===== src/rtl/cdm16_int_ctrl.sv =====
// Programmable interrupt controller for the cdm16 core: edge/level capture, masking,
// nested priority selection, vector hand-off on iack and EOI-driven in-service tracking.
module cdm16_int_ctrl #(
  parameter int unsigned N_SRC    = 8,
  parameter logic [5:0]  VEC_BASE = 6'd16
) (
  input  logic             clk,
  input  logic             rst,
  input  logic [N_SRC-1:0] src,
  output logic             irq,
  output logic [5:0]       int_vec,
  input  logic             iack,
  input  logic [2:0]       reg_addr,
  input  logic             reg_wr,
  input  logic [15:0]      reg_wdata,
  output logic [15:0]      reg_rdata
);

  localparam int unsigned IDX_W = 4;

  if (N_SRC < 1 || N_SRC > 16 || (int'(VEC_BASE) + int'(N_SRC) - 1) > 63) begin : g_bad_param
    $error("cdm16_int_ctrl: N_SRC must be 1..16 and VEC_BASE+N_SRC-1 must not exceed 63");
  end

  typedef enum logic [1:0] {
    S_IDLE  = 2'd0,
    S_REQ   = 2'd1,
    S_ACKED = 2'd2
  } state_t;

  state_t             r_state;
  logic [N_SRC-1:0]   r_mask;
  logic [N_SRC-1:0]   r_edge;
  logic [N_SRC-1:0]   r_pending;
  logic [N_SRC-1:0]   r_inserv;
  logic [N_SRC-1:0]   r_src_q;
  logic               r_iack_q;
  logic               r_irq;
  logic [5:0]         r_int_vec;
  logic [IDX_W-1:0]   r_cur_idx;

  logic [N_SRC-1:0]   w_wdata_n;
  logic               w_wr_mask;
  logic               w_wr_edge;
  logic               w_wr_pend;
  logic               w_wr_eoi;
  logic [N_SRC-1:0]   w_ins_low;
  logic [N_SRC-1:0]   w_below;
  logic [N_SRC-1:0]   w_elig;
  logic [N_SRC-1:0]   w_cur_oh;
  logic               w_cur_elig;
  logic               w_any;
  logic [IDX_W-1:0]   w_win_idx;
  logic               w_ack;
  logic [N_SRC-1:0]   w_rise;
  logic [N_SRC-1:0]   w_w1c;
  logic [N_SRC-1:0]   w_ack_clr;
  logic [N_SRC-1:0]   w_pend_edge;
  logic [N_SRC-1:0]   w_pend_next;
  logic [N_SRC-1:0]   w_inserv_next;

  if (N_SRC < 16) begin : g_wdata_hi
    logic w_unused_wdata_hi;
    assign w_unused_wdata_hi = ^reg_wdata[15:N_SRC];
  end

  assign w_wdata_n = reg_wdata[N_SRC-1:0];
  assign w_wr_mask = reg_wr && (reg_addr == 3'd0);
  assign w_wr_edge = reg_wr && (reg_addr == 3'd1);
  assign w_wr_pend = reg_wr && (reg_addr == 3'd2);
  assign w_wr_eoi  = reg_wr && (reg_addr == 3'd4);

  // Isolate lowest in-service bit; minus one yields the "strictly higher priority" window
  // (all ones when nothing is in service).
  assign w_ins_low = r_inserv & (~r_inserv + N_SRC'(1));
  assign w_below   = w_ins_low - N_SRC'(1);
  assign w_elig    = r_pending & r_mask & w_below;

  assign w_cur_oh   = N_SRC'(1) << r_cur_idx;
  assign w_cur_elig = |(w_elig & w_cur_oh);

  // Lowest eligible index wins.
  always_comb begin
    w_any     = 1'b0;
    w_win_idx = '0;
    for (int i = int'(N_SRC) - 1; i >= 0; i--) begin
      if (w_elig[i]) begin
        w_any     = 1'b1;
        w_win_idx = IDX_W'(i);
      end
    end
  end

  assign w_ack     = (r_state == S_REQ) && iack && !r_iack_q;
  assign w_rise    = src & ~r_src_q;
  assign w_w1c     = w_wr_pend ? w_wdata_n : '0;
  assign w_ack_clr = w_ack ? w_cur_oh : '0;

  // A fresh rising edge wins over both W1C and the ack clear.
  assign w_pend_edge   = (r_pending & ~w_w1c & ~w_ack_clr) | w_rise;
  assign w_pend_next   = (r_edge & w_pend_edge) | (~r_edge & src);
  assign w_inserv_next = (r_inserv & ~(w_wr_eoi ? w_ins_low : '0)) | (w_ack ? w_cur_oh : '0);

  always_comb begin
    reg_rdata = '0;
    case (reg_addr)
      3'd0:    reg_rdata = 16'(r_mask);
      3'd1:    reg_rdata = 16'(r_edge);
      3'd2:    reg_rdata = 16'(r_pending);
      3'd3:    reg_rdata = 16'(r_inserv);
      3'd5:    reg_rdata = 16'({r_state, r_irq, r_cur_idx});
      default: reg_rdata = '0;
    endcase
  end

  always_ff @(posedge clk or posedge rst) begin
    if (rst) begin
      r_state   <= S_IDLE;
      r_mask    <= '0;
      r_edge    <= '0;
      r_pending <= '0;
      r_inserv  <= '0;
      r_src_q   <= '0;
      r_iack_q  <= 1'b0;
      r_irq     <= 1'b0;
      r_int_vec <= '0;
      r_cur_idx <= '0;
    end else begin
      r_src_q   <= src;
      r_iack_q  <= iack;
      r_pending <= w_pend_next;
      r_inserv  <= w_inserv_next;
      if (w_wr_mask) r_mask <= w_wdata_n;
      if (w_wr_edge) r_edge <= w_wdata_n;

      case (r_state)
        S_IDLE: begin
          if (w_any) begin
            r_cur_idx <= w_win_idx;
            r_int_vec <= VEC_BASE + 6'(w_win_idx);
            r_irq     <= 1'b1;
            r_state   <= S_REQ;
          end
        end
        S_REQ: begin
          if (w_ack) begin
            r_irq   <= 1'b0;
            r_state <= S_ACKED;
          end else if (w_any && (w_win_idx < r_cur_idx)) begin
            r_cur_idx <= w_win_idx;
            r_int_vec <= VEC_BASE + 6'(w_win_idx);
          end else if (!w_cur_elig) begin
            r_irq   <= 1'b0;
            r_state <= S_IDLE;
          end
        end
        S_ACKED: begin
          if (!iack) r_state <= S_IDLE;
        end
        default: r_state <= S_IDLE;
      endcase
    end
  end

  assign irq     = r_irq;
  assign int_vec = r_int_vec;

endmodule

===== config.mk =====
export PLATFORM = ihp-sg13g2
export DESIGN_NAME = cdm16_int_ctrl
export DESIGN_NICKNAME = d
export VERILOG_FILES = /design/src/rtl/cdm16_int_ctrl.sv
export SDC_FILE = /design/constraint.sdc
export NUM_CORES = 1
export LEC_CHECK = 0
export BUFFER_PORTS_ARGS = -buffer_cell sg13g2_buf_2
export CAP_MARGIN = 20
export CORE_MARGIN = 18
export CORE_UTILIZATION = 48
export CTS_CLUSTER_SIZE = 7
export DETAILED_ROUTE_END_ITERATION = 16
export PLACE_DENSITY = 0.71
export SLEW_MARGIN = 15
export SYNTH_ARGS = -nofsm -noshare
export SYNTH_HDL_FRONTEND = slang
export SYNTH_SLANG_ARGS = --single-unit
export TNS_END_PERCENT = 20

===== constraint.sdc =====
create_clock -name clk -period 3.81 [get_ports clk]
set_clock_uncertainty 0.2 [all_clocks]
set_input_delay 1.143 -clock clk [delete_from_list [all_inputs] [get_ports clk]]
set_output_delay 1.143 -clock clk [all_outputs]
set_load 0.02 [all_outputs]

==> impl_metrics.ini, run 1 <==
[global_route]
grt_overflow = 0
grt_max_degree = 9
antenna_found_initial = 0
first_global_vias = 2384
grt_pass1_wl_um = 15300
grt_usage = 0.0718

[worst_setup_path]
crit_slowest_cell = buf_1
r2r_slack_ps = 2040
cp.arrival_ps = 2030
crit_fanout = 8
worstReg2RegStart = r_inserv[1]$_DFF_PP0_
slowest_delay_ps = 250
required_ps = 2470
endpoint = reg_rdata[5]
crit_top_cell = buf_2
worstPathCellList = buf_2 > buf_1 > mux2_1 > a22oi_1 > or2_1 > o21ai_1 > buf_2
critical_path.top_delay_family = buffers and inverters
cp.depth = 7
r2r-end = int_vec[0]$_DFFE_PP0P_
startpoint = reg_addr[1]
end_kind = output port
ff2ff_path_depth = 7
worstSetupPathType = input port to output port
critPathLaunchType = input port
path_buf_inv = 3

[cells_and_area]
layout_commonest_cell = dfrbpq_1
antennaDiodeCount = 0
nNetsFinal = 387
drive_gt1_frac = 0.138
fillers = 574
multiInputGateArea_um2 = 2320
final_cell_mix = dfrbpq_1, nand2_1, buf_2
regArea_um2 = 2350
syn_to_final_growth_pct = 8.44

[sta]
final.setup.tns_ps = 0
slew_headroom = 0.708
min_period_ps = 3370
setup_viol = 0
drv_fanout = 0
setup_slack_ps = 441
slew_violations = 0
fmax_mhz = 297
rsz0062_at_grt = no
worst_pin_slew_ps = 731
fin_crit_sh = 0.884
final-hold-violation-count = 0

[synth]
avgSynthCellArea_um2 = 16.3
synth_cell_types = 30
syn_area_um2 = 4990
synth_seq_cells = 48
synthCells = 306
synth-warning-count = 1
synth.yosys.seq_area_share = 0.471

[route]
first_iter_violations = 111
ant_nets = 0
route.detailed.drc = 0
wl_metal2_um = 4810
routedWlPerCell_um = 27.2
routed.top_layer = Metal4
wl_metal3_um = 4430
drt_wl_total_um = 9620
dr_wl_metal4_um = 383
dr_total_vias = 2296
vias_per_cell = 6.49
drtPass1Iterations = 4

[run]
drv_cap = 0

[floorplan]
start_util = 0.501
die_area_um2 = 19000
nWellTaps = 0
io_pins = 54
die_x_um = 138
rows = 26
die_y_um = 138
core_region_area_um2 = 9950

[clocking]
clockBufferDepth = 2
htreeDepth = 3
cts_hold_buf = 0
cts_resized = 0
clock_tree.root_cell = buf_4
clk_latency_ps = 230
cts_buffers = 9
cts_num_sinks = 48
cts_tree = built
cts_setup_buffers = 0
clk_pin_slew_ps = 40

[place]
port-buffer-count = 35
dpl.hpwl_um = 7690
place.gp.congestion = 0.522
dpl_worst_slack_ps = 436

[hold_path]
hold_start = int_vec[4]$_DFFE_PP0P_
worstHoldPathType = register to register

[power]
pwr_density_cell_nw_per_um2 = 291
leakagePower_nw = 307
irDropWorstVdd_mv = 2.17

[status]
outcome = completed
synthesized netlist by cell type:
library cell / instances / area share
and2_1: 9 / 0.016
or2_1: 4 / 0.0073
tielo: 1 / 0.0015
nand3b_1: 4 / 0.010
nor2b_1: 7 / 0.013
nor2_1: 19 / 0.028
or4_2: 1 / 0.0033
nor2_2: 1 / 0.0022
and4_2: 1 / 0.0033
nor4_2: 2 / 0.0087
and3_1: 2 / 0.0051
o21ai_1: 23 / 0.042
nor3_1: 7 / 0.013
a21oi_1: 16 / 0.029
buf_2: 2 / 0.0036
nor4_1: 3 / 0.0065
buf_1: 15 / 0.022
mux2_1: 26 / 0.095
nand2_1: 40 / 0.058
mux4_1: 3 / 0.023
inv_1: 20 / 0.022
a21o_1: 4 / 0.010
nand3_1: 12 / 0.022
nand4_1: 7 / 0.015
buf_4: 2 / 0.0058
buf_16: 1 / 0.0091
nand2b_1: 7 / 0.013
or3_1: 3 / 0.0076
a22oi_1: 16 / 0.035
dfrbpq_1: 48 / 0.47
stage by stage:
step	hold WS, ps	total power, mW	utilization	cells	cell area (µm²)
floorplan	85.1	1.29	-	315	5050
global placement	95.8	1.38	0.530	345	5280
detailed placement	102	1.39	0.530	345	5280
CTS	121	1.58	0.544	354	5410
global route	134	1.67	0.544	354	5410
finish	116	1.58	0.544	354	5410
worst min-delay path by stage:
| stage | endpoint | cells after the start |
|---|---|---|
| floorplan | r_inserv[7]$_DFF_PP0_ | 2 |
| global placement | int_vec[4]$_DFFE_PP0P_ | 1 |
| detailed placement | int_vec[4]$_DFFE_PP0P_ | 1 |
| CTS | int_vec[4]$_DFFE_PP0P_ | 1 |
| global route | int_vec[4]$_DFFE_PP0P_ | 1 |
| finish | int_vec[4]$_DFFE_PP0P_ | 1 |
where the power goes:
part           internal, mW  total [mW]  switching, mW
sequential            0.824       0.904         0.0807
combinational         0.214       0.483          0.268
clock                0.0867       0.189          0.102
total                  1.12        1.58          0.451
routing by layer:
metal	vias up	track usage
Metal4	0	0
Metal1	1187	-
Metal3	57	0.116
Metal2	1052	0.179
Metal5	-	0
worst reg2reg max path, stage by stage, from the launching register on:
cell	delay [ps]
dfrbpq_1	260
or4_2	300
nor2_2	70
nand3_1	140
a22oi_1	190
nand4_1	200
and4_2	170
o21ai_1	90
cells by family (layout without fill, tap and decap cells):
| family | after synthesis | in the layout | share of synthesized area |
|---|---|---|---|
| simple gates | 129 | 129 | 0.232 |
| compound gates | 59 | 59 | 0.116 |
| flops | 48 | 48 | 0.471 |
| buf+inv | 40 | 79 | 0.0622 |
| mux | 29 | 29 | 0.117 |
| other cells | 1 | 10 | 0.00145 |
registers in the layout, summed over array words and instances, names as in the netlist:
name and cells:
r_mask 8, irq 1, r_inserv 8, r_edge 8, r_pending 8, r_state 2, r_src_q 8, r_iack_q 1
int_vec 4
cell type report:
class / instances / share of cell area
flip-flops and latches: 48 / 0.435
multi-input cells: 217 / 0.429
repair buffers: 50 / 0.0788
clock buffers: 9 / 0.0241
inverters: 20 / 0.0201
tie cells: 10 / 0.0134
Power figures use the tool's default switching activity.
==> run 2, diff against run 1 <==
BUFFER_PORTS_ARGS = -buffer_cell sg13g2_buf_4   (was -buffer_cell sg13g2_buf_2)
PLACE_DENSITY = 0.74   (was 0.71)
clock period = 2.8 ns   (was 3.81 ns; I/O delays follow)
==> impl_metrics.ini, run 2 (synthesis gave the netlist of run 1 again) <==
[run]
drv_cap = 0

[route]
route.detailed.drc = 0
first_iter_violations = 146
vias_per_cell = 6.56
routedWlPerCell_um = 27.1
routed.top_layer = Metal4
ant_nets = 0
dr_wl_metal4_um = 336
drt_wl_total_um = 9780
wl_metal3_um = 4560
drtPass1Iterations = 4
wl_metal2_um = 4890
dr_total_vias = 2369

[clocking]
clk_latency_ps = 230
htreeDepth = 3
cts_setup_buffers = 0
cts_hold_buf = 0
clk_pin_slew_ps = 50
cts_buffers = 9
cts_tree = built
clock_tree.root_cell = buf_4
cts_resized = 0
cts_num_sinks = 48
clockBufferDepth = 2

[floorplan]
io_pins = 54
nWellTaps = 0
rows = 26
die_y_um = 138
die_x_um = 138
die_area_um2 = 19000
start_util = 0.501
core_region_area_um2 = 9950

[cells_and_area]
final_cell_mix = dfrbpq_1, buf_4, nand2_1
regArea_um2 = 2350
stdcell_area_um2 = 5660
drive_gt1_frac = 0.139
nNetsFinal = 394
syn_to_final_growth_pct = 13.4
layout_commonest_cell = dfrbpq_1
multiInputGateArea_um2 = 2320
fillers = 547
antennaDiodeCount = 0

[global_route]
grt_max_degree = 9
grt_overflow = 0
grt_usage = 0.0725
grt_pass1_wl_um = 15700
antenna_found_initial = 0
first_global_vias = 2471

[power]
pwr_density_cell_nw_per_um2 = 386
irDropWorstVdd_mv = 3.65
leakagePower_nw = 298

[sta]
min_period_ps = 2600
final-hold-violation-count = 0
setup_slack_ps = 196
drv_fanout = 0
fin_crit_sh = 0.930
slew_violations = 0
rsz0062_at_grt = no
slew_headroom = 0.873
final.setup.tns_ps = 0
fmax_mhz = 384
worst_pin_slew_ps = 319
setup_viol = 0

[worst_setup_path]
end_kind = output port
critPathLaunchType = input port
worstSetupPathType = input port to output port
required_ps = 1760
cp.arrival_ps = 1560
crit_fanout = 8

[place]
port-buffer-count = 35
dpl.hpwl_um = 7760
dpl_worst_slack_ps = 186
place.gp.congestion = 0.514
dpl_cell_area_um2 = 5530

[hold_path]
worstHoldPathType = register to register

[status]
outcome = completed
[run 2: area by class of cell]
| cell class | count | area share |
|---|---|---|
| multi-input combinational | 217 | 0.410 |
| tie | 10 | 0.0128 |
| inverter | 20 | 0.0192 |
| timing repair buffer | 57 | 0.119 |
| clock buffer | 9 | 0.0231 |
| sequential | 48 | 0.416 |
[run 2: worst paths after layout]
kind	startpoint	end	slack (ps)	cells after the start
max in group asynchronous	rst	int_vec[0]$_DFFE_PP0P_	1110	4
worst min register to register	int_vec[4]$_DFFE_PP0P_	int_vec[4]$_DFFE_PP0P_	120	1
worst max register to register	r_inserv[0]$_DFF_PP0_	int_vec[1]$_DFFE_PP0P_	900	8
worst max-delay path	reg_addr[1]	reg_rdata[5]	200	7
worst min-delay path	int_vec[4]$_DFFE_PP0P_	int_vec[4]$_DFFE_PP0P_	120	1
min in group asynchronous	rst	r_pending[7]$_DFF_PP0_	750	2
[run 2: power by group]
group	internal [mW]	switching, mW
registers	1.12	0.105
clock network	0.118	0.145
logic	0.318	0.377
total	1.56	0.628
[run 2: per-layer routing]
metal,vias up,GRT usage
Metal1,1204,-
Metal2,1099,0.176
Metal3,66,0.120
Metal4,0,0.00195
Metal5,-,0
[run 2: through the flow]
step / hold slack, ps / cells / utilization / power (mW)
after floorplan: 85.1 / 315 / - / 1.75
after global placement: 101 / 352 / 0.555 / 1.91
after detailed placement: 104 / 352 / 0.555 / 1.92
after CTS: 121 / 361 / 0.569 / 2.18
after global routing: 137 / 361 / 0.569 / 2.31
final: 117 / 361 / 0.569 / 2.19
[run 2: critical path, stage by stage]
cell and delay (ps):
buf_4 90, buf_4 140, mux2_1 170, a22oi_1 80, or2_1 80, o21ai_1 60, buf_4 100
==> run 3, diff against run 2 <==
CORE_UTILIZATION = 45   (was 48)
PLACE_DENSITY = 0.7   (was 0.74)
clock period = 2.2 ns   (was 2.8 ns; I/O delays follow)
==> impl_metrics.ini, run 3 (synthesis gave the netlist of run 1 again) <==
[status]
outcome = completed

[sta]
final-hold-violation-count = 0
min_period_ps = 2150
drv_fanout = 0
fin_crit_sh = 0.978
holdWs_ps = 118
slew_violations = 0
slew_headroom = 0.850
final.setup.tns_ps = 0
setup_viol = 0
fmax_mhz = 465
worst_pin_slew_ps = 377

[clocking]
cts_buffers = 9
cts_hold_buf = 0
cts_tree = built
htreeDepth = 3
clock_tree.root_cell = buf_4
cts_num_sinks = 48
clk_pin_slew_ps = 40
clockBufferDepth = 2
clk_latency_ps = 240
cts_setup_buffers = 0

[floorplan]
die_y_um = 141
die_area_um2 = 20000
die_x_um = 141
rows = 27
start_util = 0.467
nWellTaps = 0
core_region_area_um2 = 10700
io_pins = 54

[route]
vias_per_cell = 6.40
first_iter_violations = 114
routedWlPerCell_um = 26.8
drt_wl_total_um = 9880
ant_nets = 0
wl_metal2_um = 5090
wl_metal3_um = 4400
dr_total_vias = 2362
dr_wl_metal4_um = 393
drtPass1Iterations = 4
route.detailed.drc = 0

[global_route]
antenna_found_initial = 0
grt_max_degree = 9
first_global_vias = 2459
grt_pass1_wl_um = 15700
grt_usage = 0.0706
grt_overflow = 0

[hold_path]
worstHoldPathType = register to register
min_path_cells = 1
hold_end = int_vec[4]$_DFFE_PP0P_
hold_start = int_vec[4]$_DFFE_PP0P_

[worst_setup_path]
critPathLaunchType = input port
r2r-end = r_state[0]$_DFFE_PP0P_
worstSetupPathType = input port to output port
worstReg2RegStart = r_inserv[1]$_DFF_PP0_
end_kind = output port
ff2ff_path_depth = 7
required_ps = 1340
cp.arrival_ps = 1290
r2r_slack_ps = 400
crit_fanout = 8

[cells_and_area]
drive_gt1_frac = 0.160
nNetsFinal = 402
antennaDiodeCount = 0
layout_commonest_cell = dfrbpq_1
final_cell_mix = dfrbpq_1, buf_4, nand2_1
syn_to_final_growth_pct = 16.7

[power]
power_mw = 2.79
irDropWorstVdd_mv = 6.40
pwr_density_cell_nw_per_um2 = 478
leakagePower_nw = 334

[place]
port-buffer-count = 35
place.gp.congestion = 0.499
dpl.hpwl_um = 7930

[run]
drv_cap = 0
[run 3: cell count changes in the layout (fill, tap and decap cells not counted), sizes merged]
cell,delta
buf,+8
[run 3: metal layers]
metal | part of all wire | global-route usage
Metal2 | 0.52 | 0.174
Metal3 | 0.44 | 0.112
Metal4 | 0.040 | 0.00352
Metal5 | 0 | 0
[run 3: final cells by class]
class                   count  area [µm²]
fillers                   617        4860
flip-flops and latches     48        2350
multi-input cells         217        2330
repair buffers             65         827
clock buffers               9         131
inverters                  20         111
tie cells                  10        72.6
[run 3: worst max path at each step]
| stage | start | to | slack, ps | depth (start not counted) |
|---|---|---|---|---|
| CTS | reg_addr[1] | reg_rdata[5] | -3 | 7 |
| detailed placement | reg_addr[1] | reg_rdata[5] | -30 | 6 |
| finish | reg_addr[2] | reg_rdata[0] | 50 | 7 |
| global placement | reg_addr[1] | reg_rdata[4] | -20 | 8 |
| global route | reg_addr[0] | reg_rdata[0] | -20 | 7 |
| floorplan | reg_addr[0] | reg_rdata[5] | 10 | 6 |
[run 3: through the flow]
| step | std cells | instance area, µm² | worst slack, ps | utilization |
|---|---|---|---|---|
| 2_1_floorplan | 315 | 5060 | 14.3 | - |
| 3_3_place_gp | 360 | 5600 | -23.4 | 0.525 |
| 3_5_place_dp | 360 | 5600 | -30.5 | 0.525 |
| 4_1_cts | 369 | 5740 | -3.05 | 0.537 |
| 5_1_grt | 369 | 5820 | -16.6 | 0.545 |
| 6_report | 369 | 5820 | 49.2 | 0.545 |
[run 3: repair_timing]
action | CTS | global route
pin swaps | 0 | 3
gates resized for setup | 1 | 9
hold endpoints to repair | 0 | 0
setup endpoints to repair | 5 | 6
[run 3: where the power goes]
part           internal, mW  switching, mW
combinational         0.415          0.471
sequential             1.43          0.143
clock                 0.150          0.180
total                  1.99          0.794
[run 3: critical path, cell delays in order]
cell,delay [ps]
buf_8,70
buf_1,80
nor2_2,80
buf_1,130
a21oi_1,100
inv_1,60
buf_4,100
